===== config.mk =====
export PLATFORM = ihp-sg13g2
export DESIGN_NAME = btn_event_decoder
export DESIGN_NICKNAME = d
export VERILOG_FILES = /design/src/rtl/btn_event_decoder.sv
export SDC_FILE = /design/constraint.sdc
export NUM_CORES = 1
export LEC_CHECK = 0
export ABC_CLOCK_PERIOD_IN_PS = 2000
export BUFFER_PORTS_ARGS = -buffer_cell sg13g2_buf_2
export CORE_AREA = 17 17 112 115
export DETAILED_ROUTE_END_ITERATION = 16
export DIE_AREA = 0 0 129 132
export PLACE_DENSITY = 0.59
export SYNTH_ARGS = -nofsm -noshare
export SYNTH_HDL_FRONTEND = slang
export SYNTH_SLANG_ARGS = --single-unit

===== constraint.sdc =====
create_clock -name clk -period 2 [get_ports clk]
set_input_delay 0.3 -clock clk [delete_from_list [all_inputs] [get_ports clk]]
set_output_delay 0.3 -clock clk [all_outputs]
set_load 0.02 [all_outputs]

===== src/rtl/btn_event_decoder.sv =====
// Button event decoder: press/short/long/repeat/release pulses from a filtered level.
// Optional auto-repeat while long-held is enabled by defining BTN_REPEAT_EN.
module btn_event_decoder #(
    parameter int LONG_CYCLES   = 25_000_000,
    parameter int REPEAT_CYCLES = 5_000_000
) (
    input  logic clk,
    input  logic rst,
    input  logic btn_n,
    output logic press_p,
    output logic short_p,
    output logic long_p,
    output logic repeat_p,
    output logic release_p,
    output logic held
);

    localparam int CW = $clog2(LONG_CYCLES + 1);
    localparam logic [CW-1:0] LONG_LAST = CW'(LONG_CYCLES - 1);
    localparam logic [CW-1:0] CNT_ONE   = CW'(1);

    typedef enum logic [1:0] {
        IDLE,
        PRESSED,
        LONG
    } state_e;

    state_e        state_q, state_d;
    logic [CW-1:0] cnt_q, cnt_d;
    logic          sync1_q, btn_s_q;
    logic          press_q, press_d;
    logic          short_q, short_d;
    logic          long_q, long_d;
    logic          release_q, release_d;
    logic          held_q, held_d;

`ifdef BTN_REPEAT_EN
    localparam int RW = $clog2(REPEAT_CYCLES + 1);
    localparam logic [RW-1:0] REP_LAST = RW'(REPEAT_CYCLES - 1);
    localparam logic [RW-1:0] RCNT_ONE = RW'(1);

    logic [RW-1:0] rcnt_q, rcnt_d;
    logic          repeat_q, repeat_d;
`endif

    // btn_n is asynchronous to clk; sync FFs reset to "not pressed"
    always_ff @(posedge clk or negedge rst) begin
        if (!rst) begin
            sync1_q <= 1'b0;
            btn_s_q <= 1'b0;
        end else begin
            sync1_q <= ~btn_n;
            btn_s_q <= sync1_q;
        end
    end

    always_comb begin
        state_d   = state_q;
        cnt_d     = cnt_q;
        press_d   = 1'b0;
        short_d   = 1'b0;
        long_d    = 1'b0;
        release_d = 1'b0;
`ifdef BTN_REPEAT_EN
        rcnt_d    = rcnt_q;
        repeat_d  = 1'b0;
`endif
        case (state_q)
            IDLE: begin
                if (btn_s_q) begin
                    state_d = PRESSED;
                    cnt_d   = CNT_ONE;
                    press_d = 1'b1;
                end
            end
            PRESSED: begin
                // release is checked first so it always beats the threshold
                if (!btn_s_q) begin
                    state_d   = IDLE;
                    cnt_d     = '0;
                    short_d   = 1'b1;
                    release_d = 1'b1;
                end else if (cnt_q == LONG_LAST) begin
                    state_d = LONG;
                    long_d  = 1'b1;
`ifdef BTN_REPEAT_EN
                    rcnt_d  = '0;
`endif
                end else begin
                    cnt_d = cnt_q + CNT_ONE;
                end
            end
            LONG: begin
                if (!btn_s_q) begin
                    state_d   = IDLE;
                    cnt_d     = '0;
                    release_d = 1'b1;
                end else begin
`ifdef BTN_REPEAT_EN
                    if (rcnt_q == REP_LAST) begin
                        repeat_d = 1'b1;
                        rcnt_d   = '0;
                    end else begin
                        rcnt_d = rcnt_q + RCNT_ONE;
                    end
`else
                    state_d = LONG;
`endif
                end
            end
            default: begin
                state_d = IDLE;
                cnt_d   = '0;
            end
        endcase
        held_d = (state_d == PRESSED) || (state_d == LONG);
    end

    always_ff @(posedge clk or negedge rst) begin
        if (!rst) begin
            state_q   <= IDLE;
            cnt_q     <= '0;
            press_q   <= 1'b0;
            short_q   <= 1'b0;
            long_q    <= 1'b0;
            release_q <= 1'b0;
            held_q    <= 1'b0;
        end else begin
            state_q   <= state_d;
            cnt_q     <= cnt_d;
            press_q   <= press_d;
            short_q   <= short_d;
            long_q    <= long_d;
            release_q <= release_d;
            held_q    <= held_d;
        end
    end

`ifdef BTN_REPEAT_EN
    always_ff @(posedge clk or negedge rst) begin
        if (!rst) begin
            rcnt_q   <= '0;
            repeat_q <= 1'b0;
        end else begin
            rcnt_q   <= rcnt_d;
            repeat_q <= repeat_d;
        end
    end

    assign repeat_p = repeat_q;
`else
    assign repeat_p = 1'b0;
`endif

    assign press_p   = press_q;
    assign short_p   = short_q;
    assign long_p    = long_q;
    assign release_p = release_q;
    assign held      = held_q;

endmodule


==> run summary, run 1 <==
Clock tree
• TritonCTS clock tree: done
• Clock Sink Count: 34
• quantity of gates resized following cts: 0
• TritonCTS Buffers: 9
• clock slew at reported path FFs: 0.05 ns
• setup bufs post-CTS: 0
• maximum level of the CTS H-tree: 3
• hold buffers post-CTS: 0
• Clock Latency Late Sink: 0.23 ns
• Longest Clk Path Bufs: 2
• root buffer cell: buf_4

Synth
• proportion of synthesized chip area in sequential cells: 48.9%
• gate count of the mapped netlist: 221
• mean instance size in the synthesized netlist: 15.4 µm²
• largest area contributor in the synthesized netlist: dfrbpq_1
• leading cell types by total area after synthesis: dfrbpq_1 (49%), o21ai_1 (6.9%), a21oi_1 (5.1%)
• netlist area before placement: 3410 µm²
• Yosys top cell area share: 48.9%
• post-synthesis net count: 224
• warnings from Yosys: 1
• number of library cell types mapped by synthesis: 28
• count of state elements after synthesis: 34

Route
• number of design rule violations left after detail routing: 0
• DR WL/cell: 23.8 µm
• vias after detailed routing: 1653
• sum of routed wire length over all layers: 5920 µm
• ANT nets after route: 0
• number of detailed-routing iterations run before antenna repair: 4
• DR vias/cell: 6.64
• number of design-rule violations left by the first detailed-router iteration: 69

Global route
• via count of the first global-routing pass: 1613
• Total GRT Usage: 5.27%
• pin count of the biggest net entering global routing: 9
• initial antenna violation count: 0
• total gr overflow: 0
• first-pass GRT wire length: 9940 µm

Die
• boundary pin count: 9
• Initial Utilization: 38.1%
• standard-cell rows: 25
• width of the chip: 129 µm
• number of tapcells: 0
• placeable core region: 8940 µm²
• die footprint: 17000 µm²
• die outline height: 132 µm

Power and ir drop
• Power Dens Cells: 371 nW/µm²
• sequential share of power: 70.2%
• power share of the combinational group: 5.0%
• clock share of power: 24.9%
• switching share of total power: 16.3%
• switching pwr: 0.000222 W
• IR drop worst, VDD: 1.72 mV
• internal power of the cells: 0.00114 W
• Lkg Pwr: 341 nW

Final layout
• most common library cell in the layout ignoring fill and taps: dfrbpq_1
• # diodes: 0
• relative area change from synthesis to final layout: 7.51%
• commonest non-fill, non-tap cells in the layout: dfrbpq_1 (34), o21ai_1 (26), nand2_1 (20)
• Post-Layout Inst Area: 3660 µm²
• layout cell share with drive strength beyond 1: 8.43%
• final layout net count: 248

Setup path
• endpoint of the lowest-slack register-to-register path: cnt_q[11]
• worst reg2reg startpoint: cnt_q[0]
• slowest CP cell: nor4_1
• FF-to-FF setup slack: 0.45 ns
• signal arrival time at the worst endpoint: 1.63 ns
• maximum net fanout on the critical path: 8
• kind of capture point of the worst setup path: flop
• Max stage delay on crit path: 0.39 ns
• startpoint types: flop
• crit path kind: flop to flop
• worst endpoint required time: 2.09 ns
• CP cell instances: nand4_1, buf_1, nor4_1, nand2_1, o21ai_1
• reg2reg path depth: 5

Timing
• Peak Freq: 647 MHz
• Final min period: 1.55 ns
• transition time of the tightest slew-check pin: 0.421 ns
• setup repair after global routing missed its margin: false
• Setup Total Neg Slack: 0 ns
• Max Slew Vio Count: 0
• Setup Skew: 0.00888 ns
• final setup fails: 0
• Slew Limit Headroom: 83.2%
• Worst Slack Setup Final: 0.453 ns
• hold violation count in the final report: 0
• pins over their fanout limit: 0
• final cycle utilization of the critical path: 77.3%

Run status
• outcome: finished, final reports clean

Worst hold path
• hold depth: 2
• beginning of the worst hold path: btn_n
• worst hold endpoint: sync1_q
• type of the worst min-delay path: input port to flop

Placed design
• post-place setup slack: 0.488 ns
• DP HPWL: 4360 µm
• weighted congestion reported at the end of routability-driven placement: 0.452
• I/O Buffers: 7
• post-detailed-placement cell area: 3500 µm²

Job
• max cap viols: 0

## worst max path at each step
| stage | startpoint | end | slack, ns | cells past startpoint |
|---|---|---|---|---|
| floorplan | cnt_q[1] | cnt_q[3] | 0.81 | 7 |
| global placement | cnt_q[6] | cnt_q[21] | 0.59 | 6 |
| detailed placement | cnt_q[0] | cnt_q[11] | 0.49 | 5 |
| CTS | cnt_q[0] | cnt_q[11] | 0.47 | 5 |
| global route | cnt_q[0] | cnt_q[11] | 0.34 | 5 |
| finish | cnt_q[0] | cnt_q[11] | 0.45 | 5 |
## metrics by stage
step / instances / util (%) / power [W] / hold slack [ns]
finish: 249 / 41.0 / 0.00136 / 0.179
detailed placement: 234 / 39.1 / 0.00103 / 0.186
global route: 249 / 41.0 / 0.00141 / 0.147
CTS: 249 / 41.0 / 0.00137 / 0.165
global placement: 234 / 39.1 / 0.00103 / 0.184
floorplan: 221 / - / 0.00100 / 0.184
## power groups by stage
stage          combinational (W)  sequential (W)  clock [W]
6_report               0.0000673        0.000954   0.000338
5_1_grt                0.0000763        0.000954   0.000383
4_1_cts                0.0000678        0.000953   0.000351
3_5_place_dp           0.0000682        0.000963          0
3_3_place_gp           0.0000671        0.000964          0
2_1_floorplan          0.0000391        0.000964          0
## synthesized netlist by cell type
cell and count:
a221oi_1 2, xnor2_1 1, buf_1 7, nor2b_1 4
nor3_1 5, a21oi_1 19, or4_1 2, nor4_1 10
or2_1 1, a21o_1 3, buf_2 2, inv_1 12
and4_1 2, nor2_1 14, nor4_2 2, dfrbpq_1 34
nand2b_1 10, nand3_1 14, and3_1 3, or4_2 1
nand4_1 12, a22oi_1 5, nand3b_1 3, tielo 1
o21ai_1 26, buf_4 2, and2_1 4, nand2_1 20
## worst max-delay path: cells and delay by family, from the launching register on
| kind | cells | cell delay [ns] |
|---|---|---|
| AO/OA/AOI/OAI | 1 | 0.13 |
| buffers and inverters | 1 | 0.19 |
| AND/OR/NAND/NOR | 3 | 0.84 |
| flip-flops | 1 | 0.25 |
## final cells by class
cell class                 instances  area [µm²]
clock buffer                       9         131
timing repair buffer              24         191
clock inverter                     6        32.7
fill                             566        5270
inverter                          12        65.3
sequential                        34        1670
tie                                1        7.26
multi-input combinational        163        1570
## sequential cells by signal, summed over array words and instances (netlist names)
signal,cells
long_p,1
sync1_q,1
press_p,1
release_p,1
btn_s_q,1
state_q,2
cnt_q,25
held,1
short_p,1
## routing by layer
metal / GRT usage [%] / vias up / wire length [µm]
Metal5: 0 / - / 0
Metal4: 0.135 / 0 / 127
Metal2: 12.6 / 747 / 3140
Metal3: 8.72 / 31 / 2660
Metal1: - / 875 / -
## cells by family after synthesis
family | share of synthesized area, %
and+or+nand+nor | 30.1
AOI/OAI and AO/OA | 15.6
DFF | 48.9
buffers and inverters | 4.80
xor gates and xnor gates | 0.426
other | 0.213
Note: power is estimated with default switching activity, not from simulation.
==> inputs of run 2 (changes only) <==
--- a/config.mk
+++ b/config.mk
@@ -5,12 +5,12 @@
 export SDC_FILE = /design/constraint.sdc
 export NUM_CORES = 1
 export LEC_CHECK = 0
-export ABC_CLOCK_PERIOD_IN_PS = 2000
+export ABC_CLOCK_PERIOD_IN_PS = 1300
 export BUFFER_PORTS_ARGS = -buffer_cell sg13g2_buf_2
 export CORE_AREA = 17 17 112 115
 export DETAILED_ROUTE_END_ITERATION = 16
 export DIE_AREA = 0 0 129 132
-export PLACE_DENSITY = 0.59
+export PLACE_DENSITY = 0.61
 export SYNTH_ARGS = -nofsm -noshare
 export SYNTH_HDL_FRONTEND = slang
 export SYNTH_SLANG_ARGS = --single-unit
==> constraint.sdc (replaced) <==
create_clock -name clk -period 1.3 [get_ports clk]
set_input_delay 0.195 -clock clk [delete_from_list [all_inputs] [get_ports clk]]
set_output_delay 0.195 -clock clk [all_outputs]
set_load 0.02 [all_outputs]
==> run summary, run 2 (synthesis gave the netlist of run 1 again) <==
Timing
• Setup Skew: 0.00697 ns, was 0.00888 ns
• final setup fails: 0, unchanged
• Peak Freq: 779 MHz, was 647 MHz
• final cycle utilization of the critical path: 98.8%, was 77.3%
• Max Slew Vio Count: 0, unchanged
• transition time of the tightest slew-check pin: 0.279 ns, was 0.421 ns
• pins over their fanout limit: 0, unchanged
• Final min period: 1.28 ns, was 1.55 ns
• hold violation count in the final report: 0, unchanged
• Slew Limit Headroom: 88.9%, was 83.2%

Die
• width of the chip: 129 µm, unchanged
• die footprint: 17000 µm², unchanged
• number of tapcells: 0, unchanged
• boundary pin count: 9, unchanged
• placeable core region: 8940 µm², unchanged
• Initial Utilization: 38.1%, unchanged
• standard-cell rows: 25, unchanged
• die outline height: 132 µm, unchanged

Route
• sum of routed wire length over all layers: 5930 µm, was 5920 µm
• ANT nets after route: 0, unchanged
• number of design-rule violations left by the first detailed-router iteration: 105, was 69
• number of design rule violations left after detail routing: 0, unchanged
• number of detailed-routing iterations run before antenna repair: 4, unchanged
• DR WL/cell: 21.5 µm, was 23.8 µm
• vias after detailed routing: 1755, was 1653
• DR vias/cell: 6.36, was 6.64

Setup path
• crit path kind: flop to flop, unchanged
• signal arrival time at the worst endpoint: 1.39 ns, was 1.63 ns
• reg2reg path depth: 6, was 5
• worst endpoint required time: 1.40 ns, was 2.09 ns
• worst reg2reg startpoint: cnt_q[2], was cnt_q[0]
• kind of capture point of the worst setup path: flop, unchanged
• endpoint of the lowest-slack register-to-register path: cnt_q[4], was cnt_q[11]
• FF-to-FF setup slack: 0.02 ns, was 0.45 ns
• startpoint types: flop, unchanged
• maximum net fanout on the critical path: 5, was 8

Clock tree
• Longest Clk Path Bufs: 2, unchanged
• TritonCTS Buffers: 9, unchanged
• root buffer cell: buf_4, unchanged
• maximum level of the CTS H-tree: 3, unchanged
• Clock Latency Late Sink: 0.23 ns, about the same
• clock slew at reported path FFs: 0.05 ns, about the same
• hold buffers post-CTS: 0, unchanged
• TritonCTS clock tree: done, unchanged
• Clock Sink Count: 34, unchanged

Global route
• initial antenna violation count: 0, unchanged
• global routing Metal3 resource utilization: 8.14%, was 8.72%
• routing usage on Metal4: 0%, was 0.135%
• first-pass GRT wire length: 9780 µm, was 9940 µm
• via count of the first global-routing pass: 1688, was 1613
• global-route Metal2 utilization: 12.8%, was 12.6%
• Total GRT Usage: 5.13%, was 5.27%
• pin count of the biggest net entering global routing: 9, unchanged
• total gr overflow: 0, unchanged
• routing layer with the top usage in global route: Metal2, unchanged

Final layout
• commonest non-fill, non-tap cells in the layout: dfrbpq_1 (32), buf_1 (32), o21ai_1 (26), was dfrbpq_1 (34), o21ai_1 (26), nand2_1 (20)
• Finished Core Util: 43.6%, was 41.0%
• max reg flops: 25, unchanged
• layout cell share with drive strength beyond 1: 12.7%, was 8.43%
• # diodes: 0, unchanged
• Reg with most FFs: cnt_q, unchanged
• top flop regs: cnt_q (25), state_q (2), unchanged
• relative area change from synthesis to final layout: 14.3%, was 7.51%
• final layout net count: 275, was 248

Job
• max cap viols: 0, unchanged

Worst hold path
• beginning of the worst hold path: btn_n, unchanged
• worst hold endpoint: sync1_q, unchanged
• hold depth: 2, unchanged
• type of the worst min-delay path: input port to flop, unchanged

Placed design
• DP HPWL: 4300 µm, was 4360 µm
• weighted congestion reported at the end of routability-driven placement: 0.447, was 0.452
• I/O Buffers: 7, unchanged

Run status
• outcome: finished, final reports clean, unchanged

Power and ir drop
• Power Dens Cells: 541 nW/µm², was 371 nW/µm²
• IR drop worst, VDD: 4.16 mV, was 1.72 mV
• Final Total Pwr: 0.00210 W, was 0.00136 W
• Lkg Pwr: 327 nW, was 341 nW

run 2: changes by cell type in the layout (fill, tap and decap cells not counted), sizes merged:
cell  delta
buf     +27
run 2: final cells by class:
type                    count  area [µm²]
tie cells                   1        7.26
inverters                  12        65.3
clock buffers               9         131
clock inverters             6        32.7
repair buffers             51         415
multi-input cells         163        1570
flip-flops and latches     34        1670
fillers                   574        5040
run 2: timing repair:
item                                    in CTS  in global routing
endpoints found under the setup margin       4                 22
setup buffers                                0                  8
gates resized for setup                      0                  8
cloned                                       0                  0
pin swaps                                    1                  6
run 2: worst max-delay path by stage:
stage / from / to
6_report: cnt_q[2] / cnt_q[4]
5_1_grt: cnt_q[0] / cnt_q[4]
4_1_cts: cnt_q[2] / cnt_q[10]
3_5_place_dp: cnt_q[2] / cnt_q[23]
3_3_place_gp: cnt_q[11] / cnt_q[17]
2_1_floorplan: cnt_q[1] / cnt_q[3]
run 2: per-stage QoR:
stage	worst slack [ns]	area [µm²]	TNS, ns	hold WS (ns)	instances
floorplan	0.106	3410	0	0.184	221
global placement	0.0480	3660	0	0.184	253
detailed placement	-0.00275	3660	-0.00275	0.184	253
CTS	0.00902	3820	0	0.0658	268
global route	-0.00456	3890	-0.00456	0.0527	276
finish	0.0160	3890	0	0.0777	276
run 2: metal layers:
metal / wire length [µm] / vias up
Metal2: 3150 / 806
Metal1: - / 928
Metal3: 2680 / 21
Metal4: 103 / 0
Metal5: 0 / -
run 2: power breakdown:
part	switching, W	total [W]	internal, W
Combinational	0.0000785	0.000117	0.0000382
Sequential	0.0000136	0.00146	0.00145
Clock	0.000258	0.000525	0.000267
Total	0.000350	0.00210	0.00175
run 2: critical path: stages (launching register included):
cell,delay (ns)
dfrbpq_1,0.21
nand4_1,0.18
buf_2,0.14
or2_2,0.16
or4_2,0.27
a21o_1,0.13
a22oi_1,0.08
==> inputs of run 3 (changes only) <==
--- a/config.mk
+++ b/config.mk
@@ -10,7 +10,7 @@
 export CORE_AREA = 17 17 112 115
 export DETAILED_ROUTE_END_ITERATION = 16
 export DIE_AREA = 0 0 129 132
-export PLACE_DENSITY = 0.61
+export PLACE_DENSITY = 0.69
 export SYNTH_ARGS = -nofsm -noshare
 export SYNTH_HDL_FRONTEND = slang
 export SYNTH_SLANG_ARGS = --single-unit
==> run summary, run 3 (synthesis gave the netlist of run 1 again) <==
Run status
• outcome: finished, final reports clean, unchanged

Setup path
• maximum net fanout on the critical path: 5, unchanged
• FF-to-FF setup slack: 0.06 ns, was 0.02 ns
• startpoint types: flop, unchanged
• signal arrival time at the worst endpoint: 1.35 ns, was 1.39 ns
• worst endpoint required time: 1.40 ns, about the same
• kind of capture point of the worst setup path: flop, unchanged
• crit path kind: flop to flop, unchanged

Die
• boundary pin count: 9, unchanged
• width of the chip: 129 µm, unchanged
• number of tapcells: 0, unchanged
• die footprint: 17000 µm², unchanged
• Initial Utilization: 38.1%, unchanged
• placeable core region: 8940 µm², unchanged
• die outline height: 132 µm, unchanged
• standard-cell rows: 25, unchanged

Clock tree
• maximum level of the CTS H-tree: 3, unchanged
• TritonCTS clock tree: done, unchanged
• clock slew at reported path FFs: 0.04 ns, was 0.05 ns
• Clock Latency Late Sink: 0.23 ns, about the same
• Clock Sink Count: 34, unchanged
• Longest Clk Path Bufs: 2, unchanged
• hold buffers post-CTS: 0, unchanged
• root buffer cell: buf_4, unchanged
• TritonCTS Buffers: 9, unchanged

Final layout
• relative area change from synthesis to final layout: 13.5%, was 14.3%
• layout cell share with drive strength beyond 1: 10.6%, was 12.7%
• top flop regs: cnt_q (25), state_q (2), unchanged
• Post-Layout Inst Area: 3860 µm², was 3890 µm²
• most common library cell in the layout ignoring fill and taps: buf_1
• commonest non-fill, non-tap cells in the layout: buf_1 (36), dfrbpq_1 (31), o21ai_1 (26), was dfrbpq_1 (32), buf_1 (32), o21ai_1 (26)
• max reg flops: 25, unchanged
• # diodes: 0, unchanged
• Reg with most FFs: cnt_q, unchanged
• Finished Core Util: 43.2%, was 43.6%
• Final Instance Count excl. Fillers: 273, was 276
• final layout net count: 272, was 275

Timing
• Peak Freq: 805 MHz, was 779 MHz
• final cycle utilization of the critical path: 95.5%, was 98.8%
• hold violation count in the final report: 0, unchanged
• final setup fails: 0, unchanged
• pins over their fanout limit: 0, unchanged
• Max Slew Vio Count: 0, unchanged
• Setup Total Neg Slack: 0 ns, unchanged
• Setup Skew: 0.00377 ns, was 0.00697 ns
• Final min period: 1.24 ns, was 1.28 ns
• transition time of the tightest slew-check pin: 0.286 ns, was 0.279 ns
• Slew Limit Headroom: 88.6%, was 88.9%
• setup repair after global routing missed its margin: true
• Worst Slack Setup Final: 0.0579 ns, was 0.0160 ns

Placed design
• I/O Buffers: 7, unchanged
• DP HPWL: 4280 µm, was 4300 µm
• post-placement cell count: 254, was 253
• post-detailed-placement cell area: 3650 µm², was 3660 µm²
• weighted congestion reported at the end of routability-driven placement: 0.452, was 0.447
• post-place setup slack: 0.00786 ns, was -0.00275 ns

Power and ir drop
• IR drop worst, VDD: 2.84 mV, was 4.16 mV
• Power Dens Cells: 540 nW/µm², was 541 nW/µm²
• Lkg Pwr: 324 nW, was 327 nW

Global route
• via count of the first global-routing pass: 1710, was 1688
• first-pass GRT wire length: 9520 µm, was 9780 µm
• initial antenna violation count: 0, unchanged
• Total GRT Usage: 4.98%, was 5.13%
• total gr overflow: 0, unchanged
• pin count of the biggest net entering global routing: 9, unchanged

Route
• total length of routed Metal3 wires: 2520 µm, was 2680 µm
• ANT nets after route: 0, unchanged
• sum of routed wire length over all layers: 5860 µm, was 5930 µm
• number of design rule violations left after detail routing: 0, unchanged
• DR WL/cell: 21.4 µm, was 21.5 µm
• DR vias/cell: 6.45, was 6.36
• number of detailed-routing iterations run before antenna repair: 4, unchanged
• vias after detailed routing: 1762, was 1755
• detailed-routed wire length on Metal4: 318 µm, was 103 µm
• number of design-rule violations left by the first detailed-router iteration: 113, was 105
• routed length on Metal2: 3020 µm, was 3150 µm

Job
• max cap viols: 0, unchanged

Worst hold path
• type of the worst min-delay path: input port to flop, unchanged

-- run 3: cell count changes in the layout (fill, tap and decap cells not counted), sizes merged --
cell	change
buf	-3
-- run 3: layer usage --
metal,part of all wire (%),track usage [%]
Metal5,0,0
Metal4,5.4,0.188
Metal3,43,7.91
Metal2,51,12.2
-- run 3: what timing repair did --
action	4_1_cts	5_1_grt
setup buffers	0	4
resized for setup	0	7
setup endpoints to repair	1	19
pin swaps	1	5
-- run 3: metrics by stage --
step / hold WS, ns / power, W
after floorplan: 0.184 / 0.00154
after global placement: 0.184 / 0.00159
after detailed placement: 0.186 / 0.00159
after CTS: 0.0706 / 0.00210
after global routing: 0.0467 / 0.00216
final: 0.0750 / 0.00209
-- run 3: path summary, 6_finish.rpt --
path / startpoint / to / depth (start not counted)
max in group asynchronous: rst / state_q[1] / 3
min: btn_n / sync1_q / 2
min reg2reg: sync1_q / btn_s_q / 0
max reg2reg: cnt_q[3] / cnt_q[24] / 7
min in group asynchronous: rst / cnt_q[16] / 1
max: cnt_q[3] / cnt_q[24] / 7
-- run 3: critical path: stages (launching register included) --
cell and delay [ns]:
dfrbpq_2 0.20, nand4_1 0.13, buf_2 0.13, nor4_2 0.25, buf_1 0.14, and4_1 0.15
a21oi_1 0.07, a21oi_1 0.06
-- run 3: layout make-up --
type                       instances  area, µm²
fill                             582       5070
sequential                        34       1670
multi-input combinational        163       1580
timing repair buffer              48        376
clock buffer                       9        131
inverter                          12       65.3
clock inverter                     6       32.7
tie                                1       7.26
-- run 3: power by group --
part	internal (W)	switching, W	total, W
combinational	0.0000372	0.0000767	0.000114
clock	0.000267	0.000244	0.000511
sequential	0.00145	0.0000127	0.00146
total	0.00176	0.000333	0.00209
